File: config.mk
export PLATFORM = asap7
export DESIGN_NAME = sync_fifo_ram
export DESIGN_NICKNAME = d
export VERILOG_FILES = /design/src/rtl/sync_fifo_ram.sv
export SDC_FILE = /design/constraint.sdc
export NUM_CORES = 1
export LEC_CHECK = 0
export ABC_AREA = 1
export BUFFER_PORTS_ARGS = -buffer_cell BUFx2_ASAP7_75t_R
export CAP_MARGIN = 20
export CORE_UTILIZATION = 51
export CORNER = BC
export CTS_CLUSTER_DIAMETER = 10
export DETAILED_ROUTE_END_ITERATION = 12
export PLACE_DENSITY = 0.7
export SETUP_SLACK_MARGIN = 40.0
export SLEW_MARGIN = 40
export SYNTH_ARGS = -nofsm -noshare
export SYNTH_HDL_FRONTEND = slang
export SYNTH_SLANG_ARGS = --single-unit
export TNS_END_PERCENT = 1
File: constraint.sdc
# times in ps, capacitances in fF
create_clock -name clk -period 1055 [get_ports clk]
set_input_delay 105.5 -clock clk [delete_from_list [all_inputs] [get_ports clk]]
set_output_delay 105.5 -clock clk [all_outputs]
set_load 10 [all_outputs]
File: src/rtl/sync_fifo_ram.sv
// Single-clock RAM-backed show-ahead FIFO with occupancy flags.
// Optional sticky error flags: define SYNC_FIFO_ERR_FLAGS_EN.
module sync_fifo_ram #(
   parameter int SIZE         = 8,
   parameter int DEPTH        = 16,
   parameter int ALMOST_FULL  = 14,
   parameter int ALMOST_EMPTY = 2
) (
   input  logic                       clk,
   input  logic                       rst,
   input  logic [SIZE-1:0]            din,
   input  logic                       wput,
   output logic                       full,
   input  logic                       rget,
   output logic [SIZE-1:0]            dout,
   output logic                       empty,
   output logic [$clog2(DEPTH+1)-1:0] count,
   output logic                       almost_full,
   output logic                       almost_empty
`ifdef SYNC_FIFO_ERR_FLAGS_EN
   ,
   input  logic                       clr_err,
   output logic                       overflow,
   output logic                       underflow
`endif
);

   localparam int AW = $clog2(DEPTH);
   localparam int CW = $clog2(DEPTH + 1);

   localparam logic [CW-1:0] DEPTH_C = CW'(DEPTH);
   localparam logic [CW-1:0] AF_C    = CW'(ALMOST_FULL);
   localparam logic [CW-1:0] AE_C    = CW'(ALMOST_EMPTY);

   logic [SIZE-1:0] mem [DEPTH];
   logic [AW-1:0]   wr_ptr;
   logic [AW-1:0]   rd_ptr;
   logic [AW-1:0]   rd_nxt;
   logic [CW-1:0]   cnt;
   logic [CW-1:0]   cnt_nxt;
   logic            push_acc;
   logic            pop_acc;
   logic            bypass;
   logic            ld;

   assign full         = (cnt == DEPTH_C);
   assign empty        = (cnt == '0);
   assign almost_full  = (cnt >= AF_C);
   assign almost_empty = (cnt <= AE_C);
   assign count        = cnt;

   assign push_acc = wput & ~full;
   assign pop_acc  = rget & ~empty;

   // Next occupancy and look-ahead read address for the show-ahead register.
   always_comb begin
      cnt_nxt = cnt;
      rd_nxt  = rd_ptr;
      if (pop_acc) begin
         rd_nxt = rd_ptr + AW'(1);
      end
      case ({push_acc, pop_acc})
         2'b10:   cnt_nxt = cnt + CW'(1);
         2'b01:   cnt_nxt = cnt - CW'(1);
         default: cnt_nxt = cnt;
      endcase
   end

   // Write colliding with the next head must forward din; the RAM is read-old.
   // dout is only reloaded while something remains, so it holds when empty.
   assign bypass = push_acc & (wr_ptr == rd_nxt);
   assign ld     = (push_acc | pop_acc) & (cnt_nxt != '0);

   // Storage write port; left unreset so it can map to block RAM.
   always_ff @(posedge clk) begin
      if (push_acc) begin
         mem[wr_ptr] <= din;
      end
   end

   // Pointers and occupancy.
   always_ff @(posedge clk or posedge rst) begin
      if (rst) begin
         wr_ptr <= '0;
         rd_ptr <= '0;
         cnt    <= '0;
      end else begin
         if (push_acc) begin
            wr_ptr <= wr_ptr + AW'(1);
         end
         rd_ptr <= rd_nxt;
         cnt    <= cnt_nxt;
      end
   end

   // Registered read port with write-to-read forwarding.
   always_ff @(posedge clk or posedge rst) begin
      if (rst) begin
         dout <= '0;
      end else if (ld) begin
         dout <= bypass ? din : mem[rd_nxt];
      end
   end

`ifdef SYNC_FIFO_ERR_FLAGS_EN
   // Sticky misuse flags; a new event wins over a clear in the same cycle.
   always_ff @(posedge clk or posedge rst) begin
      if (rst) begin
         overflow  <= 1'b0;
         underflow <= 1'b0;
      end else begin
         if (wput & full) begin
            overflow <= 1'b1;
         end else if (clr_err) begin
            overflow <= 1'b0;
         end
         if (rget & empty) begin
            underflow <= 1'b1;
         end else if (clr_err) begin
            underflow <= 1'b0;
         end
      end
   end
`endif

endmodule

==> results of run 1 <==
## state kept, by name, summed over array words and instances (netlist names)
name / flops
mem: 128
dout: 8
count: 5
rd_ptr: 4
wr_ptr: 4
## cells in the final DEF, fill, tap and decap left out, drive strengths merged, types with 24 or more instances in the layout
master	Yosys	routed
OAI21	104	104
BUF	60	56
NAND3	24	24
AO21	130	130
DFFHQN	128	128
NOR2	128	128
AOI21	92	92
OA21	26	26
INV	148	156
NAND2	135	135
## stage by stage
| stage | power (W) | setup WS, ps | hold WS (ps) |
|---|---|---|---|
| after floorplan | 0.00112 | 666 | 44.0 |
| after global placement | 0.00119 | 572 | 44.9 |
| after detailed placement | 0.00120 | 605 | 44.9 |
| after CTS | 0.00144 | 623 | 45.5 |
| after global routing | 0.00148 | 602 | 46.3 |
| final | 0.00144 | 617 | 45.5 |
## routing by layer
metal,part of all wire,wire length (um)
M5,0.013,33
M6,0,0
M7,0,0
M4,0.086,221
M3,0.49,1260
M2,0.41,1050
## synth_stat cells
cell type    number
INVx2             2
BUFx4f            1
BUFx2            53
NAND2x1         130
TIEHIx1           1
DFFHQNx1        128
XOR2x1            1
NOR2x1          125
AND3x1            6
XOR2x2            5
NAND2x2           5
INVx4             1
AND4x1            1
BUFx3             5
FAx1              2
OA21x2           26
DFFASRHQNx1      21
OAI21x1         104
AND2x2            1
NAND3x1          24
BUFx12f           1
AOI21x1          92
INVx1           145
AO21x1          130
NOR3x1           12
NOR2x2            3
## kinds of logic (layout without fill, tap and decap cells)
kind of cell	Yosys count	in the layout	share of synthesized area
AO/OA/AOI/OAI	352	352	0.296
XOR/XNOR	6	6	0.00783
adder cells (fa/ha/maj)	2	2	0.00327
buffers and inverters	208	213	0.0900
flip-flops	149	149	0.363
other	1	21	0.000351
AND/OR/NAND/NOR	307	307	0.240
## worst max-delay path, stage by stage (launching register included)
cell         delay, ps
DFFASRHQNx1         65
NAND2x2             27
INVx1               14
AOI21x1             43
NOR2x2              33
FAx1                47
INVx1               18
FAx1                29
INVx1               12
NAND2x1             12
NAND2x1              9
XOR2x2              29
NOR3x1              13
AOI21x1             34
NAND2x1             14
OAI21x1             12
## how the worst max path moves through the flow
stage                     cells past startpoint  slack (ps)                   to               start
after global placement                       10         572  dout[5]$_DFFE_PP0P_                rget
final                                        15         617  dout[0]$_DFFE_PP0P_  count[2]$_DFF_PP0_
after global routing                         15         602  dout[6]$_DFFE_PP0P_  count[2]$_DFF_PP0_
after CTS                                    15         623  dout[1]$_DFFE_PP0P_  count[2]$_DFF_PP0_
after floorplan                              15         666  dout[0]$_DFFE_PP0P_                wput
after detailed placement                     15         605  dout[1]$_DFFE_PP0P_                wput
## where the power goes
part           internal (W)  switching, W
Sequential         0.000399     0.0000562
Combinational      0.000261      0.000481
Clock              0.000148     0.0000969
Total              0.000808      0.000634
## layout make-up
cell class	count	area share
Clock buffer	22	0.0388
Clock inverter	9	0.00840
Inverter	148	0.0490
Multi-Input combinational cell	667	0.511
Sequential cell	149	0.339
Tap cell	114	0.0249
Tie cell	21	0.00687
Timing Repair Buffer	34	0.0227
==> impl_metrics.env, run 1 <==
export IMPL_dp_hpwl_um=1730
export IMPL_drt_iter0_drc=147
export IMPL_clk_latency_ps=64
export IMPL_post_cts_setup_buffer_count=0
export IMPL_cts_tree="built"
export IMPL_tightest_slew_ps=168
export IMPL_post_cts_resized=0
export IMPL_setup_violations=0
export IMPL_critPathLaunchType="register"
export IMPL_hold_viol_final=0
export IMPL_outcome="finished, final reports clean"
export IMPL_htree_levels=4
export IMPL_ir_worst_vdd_uv=4640
export IMPL_io_pins=29
export IMPL_hold_end="mem[8][2]$_DFFE_PP_"
export IMPL_worstSetupEndpointType="register"
export IMPL_via_count=8488
export IMPL_yosysSeqAreaShare=0.363
export IMPL_final_area_um2=134
export IMPL_placed_cells=1133
export IMPL_clkSinkCount=149
export IMPL_n_antenna_cell=0
export IMPL_synth_top_area_frac=0.299
export IMPL_nNetsFinal=1052
export IMPL_syn_area_per_cell_um2=0.122
export IMPL_numCtsBuffers=17
export IMPL_area_growth_pct=7.15
export IMPL_powerDensity_nw_per_um2=10800
export IMPL_drtPass1Iterations=4
export IMPL_clk_pin_slew_ps=14
export IMPL_io_buffers=28
export IMPL_grt_pass1_vias=7405
export IMPL_totalWireLength_um=2560
export IMPL_period_needed_ps=438
export IMPL_p_leak_nw=72.7
export IMPL_worstRegToRegCells=15
export IMPL_cts_root_buf="BUFx4"
export IMPL_slew_limit_headroom=0.476
export IMPL_ys_types=26
export IMPL_grtUsagem2=0.255
export IMPL_rsz0062_at_grt="false"
export IMPL_place_area_um2=127
export IMPL_grt_max_degree=41
export IMPL_final_period_utilization=0.415
export IMPL_r2r_start="count[2]$_DFF_PP0_"
export IMPL_regArea_um2=45.3
export IMPL_die_h_um=17.6
export IMPL_yosys_register_bits=149
export IMPL_postSynthCellCount=1025
export IMPL_rrSetupSlack_ps=617
export IMPL_die_area_um2=311
export IMPL_clock_skew_ps=5.82
export IMPL_synth_largest_area_cell="DFFHQNx1"
export IMPL_fillCellCount=1283
export IMPL_crit_type="register to register"
export IMPL_arrival_ps=484
export IMPL_rows=57
export IMPL_grt_total_usage=0.103
export IMPL_hp_start="mem[8][2]$_DFFE_PP_"
export IMPL_cp_required_ps=1101
export IMPL_maxCapViolations=0
export IMPL_worstHoldPathType="register to register"
export IMPL_critPathMaxFanout=11
export IMPL_multi_input_area_um2=68.3
export IMPL_route_detailed_drc=0
export IMPL_m4_usage=0.0267
export IMPL_drive_above_1_share=0.104
export IMPL_synth_area_um2=125
export IMPL_gp_congestion=0.606
export IMPL_ctsHoldBuffers=0
export IMPL_ys_warn_count=1
export IMPL_die_width_um=17.6
export IMPL_finalNonFillerCells=1164
export IMPL_viasPerCell=7.29
export IMPL_start_util=0.520
export IMPL_use_m3=0.204
export IMPL_wl_per_cell_um=2.20
export IMPL_yosys_top_cells_area="DFFHQNx1 30%, OAI21x1 9.7%, AO21x1 9.1%, NAND2x1 9.1%, NOR2x1 8.8%"
export IMPL_grt_pass1_wl_um=3980
export IMPL_clockBufferDepth=2
export IMPL_core_area_um2=240
export IMPL_whs_path_depth=2
export IMPL_final_core_util=0.557
export IMPL_timing_rr_end="dout[0]$_DFFE_PP0P_"
export IMPL_top_usage_layer="M2"
export IMPL_grt_overflow=0
export IMPL_fmax_mhz=2280
export IMPL_slew_viol_final=0
export IMPL_ant_nets=0
export IMPL_fin_tns_setup_ps=0
No activity file was read; power rests on OpenSTA's default activity.
==> run 2, diff against run 1 <==
--- a/config.mk
+++ b/config.mk
@@ -5,14 +5,14 @@
 export SDC_FILE = /design/constraint.sdc
 export NUM_CORES = 1
 export LEC_CHECK = 0
-export ABC_AREA = 1
+export ABC_AREA = 0
 export BUFFER_PORTS_ARGS = -buffer_cell BUFx2_ASAP7_75t_R
 export CAP_MARGIN = 20
 export CORE_UTILIZATION = 51
 export CORNER = BC
 export CTS_CLUSTER_DIAMETER = 10
 export DETAILED_ROUTE_END_ITERATION = 12
-export PLACE_DENSITY = 0.7
+export PLACE_DENSITY = 0.72
 export SETUP_SLACK_MARGIN = 40.0
 export SLEW_MARGIN = 40
 export SYNTH_ARGS = -nofsm -noshare
==> constraint.sdc (replaced) <==
# times in ps, capacitances in fF
create_clock -name clk -period 386 [get_ports clk]
set_input_delay 38.6 -clock clk [delete_from_list [all_inputs] [get_ports clk]]
set_output_delay 38.6 -clock clk [all_outputs]
set_load 10 [all_outputs]
==> run 2 against run 1 <==
- combinational power grew 130%
- critical path type unchanged
- sequential share of layout area rose by 4.0 points
- fmax up 30%
- critical path depth fell by 2
==> impl_metrics.env, run 2 <==
export IMPL_mostFrequentLayoutCell="AO21x1"
export IMPL_io_pins=29
export IMPL_hold_viol_final=0
export IMPL_synth_most_common_cell="AO21x1"
export IMPL_p_comb_frac=0.453
export IMPL_period_needed_ps=338
export IMPL_grt_total_usage=0.104
export IMPL_cts_tree="built"
export IMPL_slew_viol_final=0
export IMPL_clock_skew_ps=6.42
export IMPL_slew_limit_headroom=0.594
export IMPL_grt_pass1_vias=6704
export IMPL_synthFlopType="DFFHQNx1"
export IMPL_largest_register="mem"
export IMPL_timing_critical_path_from="count[3]$_DFF_PP0_"
export IMPL_outcome="finished, final reports clean"
export IMPL_drt_m2_wl_um=886
export IMPL_drtPass1Iterations=4
export IMPL_total_power_w=0.00381
export IMPL_die_width_um=16.6
export IMPL_synth_common_cells="148 x AO21x1, 135 x NOR2x1, 128 x DFFHQNx1"
export IMPL_ant_nets=0
export IMPL_fin_tns_setup_ps=0
export IMPL_numCtsBuffers=17
export IMPL_clkSinkCount=149
export IMPL_final_period_utilization=0.875
export IMPL_core_area_um2=208
export IMPL_rsz0062_at_grt="true"
export IMPL_wl_m4_um=251
export IMPL_nNetsFinal=844
export IMPL_ys_async_sr_fraction=0.141
export IMPL_io_buffers=28
export IMPL_cts_root_buf="BUFx4"
export IMPL_grt_pass1_wl_um=3630
export IMPL_grt_overflow=0
export IMPL_setup_slack_ps=48.2
export IMPL_die_h_um=16.6
export IMPL_yosys_top_cells_area="DFFHQNx1 34%, AO21x1 12%, NOR2x1 11%, DFFASRHQNx1 7.3%, AO221x1 4.8%"
export IMPL_swShare=0.364
export IMPL_critPathMaxFanout=5
export IMPL_ctsHoldBuffers=0
export IMPL_ys_warn_count=1
export IMPL_place_area_um2=111
export IMPL_final_core_util=0.575
export IMPL_wl_per_cell_um=2.52
export IMPL_largest_register_ffs=128
export IMPL_syn_area_per_cell_um2=0.136
export IMPL_critPathLaunchType="register"
export IMPL_worstRegToRegCells=13
export IMPL_post_cts_resized=0
export IMPL_worstHoldPathType="input port to asynchronous set/reset pin"
export IMPL_start_util=0.523
export IMPL_area_growth_pct=10.0
export IMPL_synth_top_area_frac=0.344
export IMPL_die_area_um2=275
export IMPL_setup_violations=0
export IMPL_synth_area_um2=109
export IMPL_yosysSeqAreaShare=0.417
export IMPL_dp_hpwl_um=1640
export IMPL_maxCapViolations=0
export IMPL_n_antenna_cell=0
export IMPL_rows=53
export IMPL_p_int_w=0.00242
export IMPL_powerDensity_nw_per_um2=31900
export IMPL_ir_worst_vdd_uv=7650
export IMPL_viasPerCell=8.08
export IMPL_grt_max_degree=26
export IMPL_mostFrequentLayoutCells="148 x AO21x1, 135 x NOR2x1, 128 x DFFHQNx1"
export IMPL_ys_types=40
export IMPL_synth_largest_area_cell="DFFHQNx1"
export IMPL_pwr_share_clk=0.175
export IMPL_yosys_register_bits=149
export IMPL_cp_required_ps=442
export IMPL_crit_type="register to register"
export IMPL_r2r_start="count[3]$_DFF_PP0_"
export IMPL_p_leak_nw=67.4
export IMPL_worstSetupEndpointType="register"
export IMPL_postSynthCellCount=800
export IMPL_htree_levels=4
export IMPL_p_sw_w=0.00139
export IMPL_drive_above_1_share=0.262
export IMPL_final_area_um2=120
export IMPL_clockBufferDepth=2
export IMPL_pre_cts_slack_ps=30.6
export IMPL_totalWireLength_um=2390
export IMPL_tightest_slew_ps=130
export IMPL_clk_latency_ps=66
export IMPL_via_count=7670
export IMPL_clk_pin_slew_ps=13
export IMPL_drt_iter0_drc=162
export IMPL_arrival_ps=394
export IMPL_route_detailed_drc=0
export IMPL_seqPwrFrac=0.372
export IMPL_gp_congestion=0.596
export IMPL_wl_m3_um=1180
export IMPL_fmax_mhz=2960
-- run 2: worst max-delay path: stages, from the launching register on --
cell	delay (ps)
DFFASRHQNx1	44
AND4x2	34
NOR2x1	9
OA21x2	21
FAx1	20
INVx1	19
FAx1	29
INVx1	13
OR5x1	27
AND4x1	14
XNOR2x2	25
AOI211x1	17
OR4x1	31
OA211x2	27
-- run 2: repair_timing --
action                     in CTS  in global routing
cloned                          1                  0
pin swaps                       4                 13
setup endpoints to repair       8                  8
setup buffers                   3                  3
-- run 2: metrics by stage --
| stage | hold slack, ps | instances |
|---|---|---|
| detailed placement | 39.1 | 910 |
| global placement | 39.1 | 910 |
| finish | 6.11 | 949 |
| global route | 6.56 | 949 |
| floorplan | 37.3 | 820 |
| CTS | 6.04 | 946 |
-- run 2: power groups by stage --
stage	clock network, W	logic [W]	registers (W)
after floorplan	0	0.00153	0.00138
after CTS	0.000670	0.00171	0.00142
after global routing	0.000689	0.00178	0.00143
after global placement	0	0.00167	0.00143
final	0.000667	0.00173	0.00142
after detailed placement	0	0.00169	0.00143
-- run 2: layout make-up --
| class | count | area, um^2 |
|---|---|---|
| flip-flops and latches | 149 | 45.3 |
| repair buffers | 45 | 3.53 |
| fillers | 974 | 88.4 |
| tie cells | 21 | 0.919 |
| well taps | 106 | 3.09 |
| clock buffers | 21 | 4.80 |
| inverters | 37 | 1.68 |
| clock inverters | 11 | 2.52 |
| multi-input cells | 559 | 57.7 |
-- run 2: final timing paths --
check	to	slack [ps]
min in group clk	mem[0][1]$_DFFE_PP_	10
hold reg to reg	dout[6]$_DFFE_PP0P_	39
setup reg to reg	dout[7]$_DFFE_PP0P_	48
hold / removal	rd_ptr[2]$_DFF_PP0_	6
max in group asynchronous	rd_ptr[0]$_DFF_PP0_	355
setup / recovery	dout[7]$_DFFE_PP0P_	48
-- run 2: kinds of logic after synthesis --
| kind of cell | synth area share |
|---|---|
| other cells | 0.000403 |
| compound gates | 0.294 |
| xor+xnor | 0.0133 |
| fa+ha+maj | 0.00376 |
| simple gates | 0.218 |
| buf+inv | 0.0538 |
| flops | 0.417 |
-- run 2: per-layer routing --
| metal | vias up | track usage | part of all wire |
|---|---|---|---|
| M7 | - | 0 | 0 |
| M6 | 0 | 0 | 0 |
| M5 | 2 | 0.0309 | 0.029 |
| M4 | 59 | 0.0291 | 0.11 |
| M3 | 518 | 0.207 | 0.49 |
| M2 | 4206 | 0.241 | 0.37 |
| M1 | 2885 | - | - |
==> run 3, diff against run 2 <==
--- a/config.mk
+++ b/config.mk
@@ -6,16 +6,16 @@
 export NUM_CORES = 1
 export LEC_CHECK = 0
 export ABC_AREA = 0
-export BUFFER_PORTS_ARGS = -buffer_cell BUFx2_ASAP7_75t_R
 export CAP_MARGIN = 20
 export CORE_UTILIZATION = 51
 export CORNER = BC
 export CTS_CLUSTER_DIAMETER = 10
 export DETAILED_ROUTE_END_ITERATION = 12
-export PLACE_DENSITY = 0.72
+export DONT_BUFFER_PORTS = 1
+export PLACE_DENSITY = 0.71
 export SETUP_SLACK_MARGIN = 40.0
 export SLEW_MARGIN = 40
 export SYNTH_ARGS = -nofsm -noshare
 export SYNTH_HDL_FRONTEND = slang
 export SYNTH_SLANG_ARGS = --single-unit
-export TNS_END_PERCENT = 1
+export TNS_END_PERCENT = 20
==> run 3 against run 2 <==
- global-route usage down 0.20 points
- clock skew down 1.2 ps
- clock power down 10%
- fmax down 1.8%
- sequential share of layout area up 0.35 points
- register-to-register slack worse by 6 ps
==> impl_metrics.env, run 3 (same netlist as run 2, synthesis figures left out) <==
export IMPL_outcome="finished, final reports clean"
export IMPL_slew_viol_final=0
export IMPL_fin_tns_setup_ps=0
export IMPL_worstSetupEndpointType="register"
export IMPL_mostFrequentLayoutCell="AO21x1"
export IMPL_cts_tree="built"
export IMPL_whs_path_depth=2
export IMPL_ir_worst_vdd_uv=7050
export IMPL_p_sw_w=0.00139
export IMPL_crit_buf_inv=2
export IMPL_tightest_slew_ps=133
export IMPL_totalWireLength_um=2340
export IMPL_max_stage_delay_ps=43
export IMPL_hold_viol_final=0
export IMPL_viasPerCell=8.09
export IMPL_mostFrequentLayoutCells="148 x AO21x1, 135 x NOR2x1, 128 x DFFHQNx1"
export IMPL_drt_m2_wl_um=886
export IMPL_start_util=0.523
export IMPL_seqPwrFrac=0.380
export IMPL_grt_overflow=0
export IMPL_critPathLaunchType="register"
export IMPL_critical_path_depth=13
export IMPL_clkSinkCount=149
export IMPL_route_detailed_drc=0
export IMPL_die_h_um=16.6
export IMPL_nNetsFinal=829
export IMPL_n_antenna_cell=0
export IMPL_path_cells="AND4x2 -> NOR2x1 -> OA21x2 -> FAx1 -> INVx1 -> FAx1 -> INVx1 -> OR4x1 -> AND4x1 -> XNOR2x2 -> AOI211x1 -> OR4x1 -> OA211x2"
export IMPL_grt_total_usage=0.102
export IMPL_numCtsBuffers=17
export IMPL_setup_slack_ps=42.1
export IMPL_ant_nets=0
export IMPL_period_needed_ps=344
export IMPL_wl_per_cell_um=2.51
export IMPL_arrival_ps=402
export IMPL_drive_above_1_share=0.249
export IMPL_slew_limit_headroom=0.583
export IMPL_p_leak_nw=65.8
export IMPL_wl_m3_um=1160
export IMPL_grt_pass1_vias=6743
export IMPL_critPathMaxFanout=5
export IMPL_gp_congestion=0.572
export IMPL_via_count=7556
export IMPL_clockBufferDepth=2
export IMPL_wl_m4_um=247
export IMPL_pwr_share_clk=0.162
export IMPL_rsz0062_at_grt="true"
export IMPL_swShare=0.377
export IMPL_crit_type="register to register"
export IMPL_critical_path_top_delay_family="simple AND/OR/NAND/NOR gates"
export IMPL_setup_violations=0
export IMPL_final_core_util=0.570
export IMPL_io_pins=29
export IMPL_drtPass1Iterations=4
export IMPL_pre_cts_slack_ps=28.4
export IMPL_maxCapViolations=0
export IMPL_total_power_w=0.00370
export IMPL_core_area_um2=208
export IMPL_clk_pin_slew_ps=14
export IMPL_largest_register_ffs=128
export IMPL_cpMaxStageDelayCell="DFFASRHQNx1"
export IMPL_p_int_w=0.00231
export IMPL_io_buffers=0
export IMPL_area_growth_pct=9.01
export IMPL_worstHoldPathType="input port to register"
export IMPL_r2r_start="count[1]$_DFF_PP0_"
export IMPL_cp_required_ps=444
export IMPL_worstRegToRegCells=13
export IMPL_final_period_utilization=0.891
export IMPL_rows=53
export IMPL_fmax_mhz=2910
export IMPL_clock_skew_ps=5.19
export IMPL_clk_latency_ps=65
export IMPL_dp_hpwl_um=1630
export IMPL_finalNonFillerCells=934
export IMPL_drt_iter0_drc=200
export IMPL_grt_pass1_wl_um=3590
export IMPL_p_comb_frac=0.459
export IMPL_die_area_um2=275
export IMPL_largest_register="mem"
export IMPL_powerDensity_nw_per_um2=31200
export IMPL_htree_levels=4
export IMPL_hp_start="din[7]"
export IMPL_timing_critical_path_from="count[1]$_DFF_PP0_"
export IMPL_grt_max_degree=31
export IMPL_die_width_um=16.6
export IMPL_placed_cells=886
export IMPL_cts_root_buf="BUFx4"
-- run 3: cell type report --
type / count / area (um^2)
clock buffer: 17 / 3.37
clock inverter: 15 / 3.97
fill: 984 / 89.4
inverter: 37 / 1.68
multi-input combinational: 559 / 57.7
sequential: 149 / 45.3
tap: 106 / 3.09
tie: 21 / 0.919
timing repair buffer: 30 / 2.42
-- run 3: layer usage --
| metal | track usage | vias up | share of wire |
|---|---|---|---|
| M1 | - | 2855 | - |
| M2 | 0.239 | 4191 | 0.38 |
| M3 | 0.209 | 464 | 0.50 |
| M4 | 0.0272 | 44 | 0.11 |
| M5 | 0.0213 | 2 | 0.018 |
| M6 | 0 | 0 | 0.0013 |
| M7 | 0 | - | 0 |
-- run 3: final timing paths --
path	slack [ps]	to
min in group asynchronous	8	dout[0]$_DFFE_PP0P_
worst min register to register	40	dout[6]$_DFFE_PP0P_
max in group asynchronous	353	rd_ptr[0]$_DFF_PP0_
worst min-delay path	3	dout[7]$_DFFE_PP0P_
worst max-delay path	42	dout[7]$_DFFE_PP0P_
worst max register to register	42	dout[7]$_DFFE_PP0P_
-- run 3: what timing repair did --
| item | 4_1_cts | 5_1_grt |
|---|---|---|
| gates cloned | 1 | 0 |
| endpoints found under the setup margin | 8 | 7 |
| hold endpoints to repair | 154 | 2 |
| hold buffers | 12 | 2 |
| setup buffers | 1 | 0 |
| gates resized for setup | 0 | 0 |
| pin swaps | 2 | 0 |
-- run 3: through the flow --
| step | area [um^2] | hold slack [ps] |
|---|---|---|
| 2_1_floorplan | 110 | 37.3 |
| 3_3_place_gp | 110 | 39.2 |
| 6_report | 118 | 2.54 |
| 5_1_grt | 118 | 0.659 |
| 3_5_place_dp | 110 | 39.2 |
| 4_1_cts | 118 | 0.672 |
-- run 3: power groups by stage --
| stage | Combinational, W | Clock, W | Sequential [W] |
|---|---|---|---|
| 2_1_floorplan | 0.00153 | 0 | 0.00138 |
| 3_3_place_gp | 0.00165 | 0 | 0.00142 |
| 3_5_place_dp | 0.00166 | 0 | 0.00142 |
| 4_1_cts | 0.00169 | 0.000601 | 0.00140 |
| 5_1_grt | 0.00176 | 0.000619 | 0.00142 |
| 6_report | 0.00170 | 0.000598 | 0.00140 |
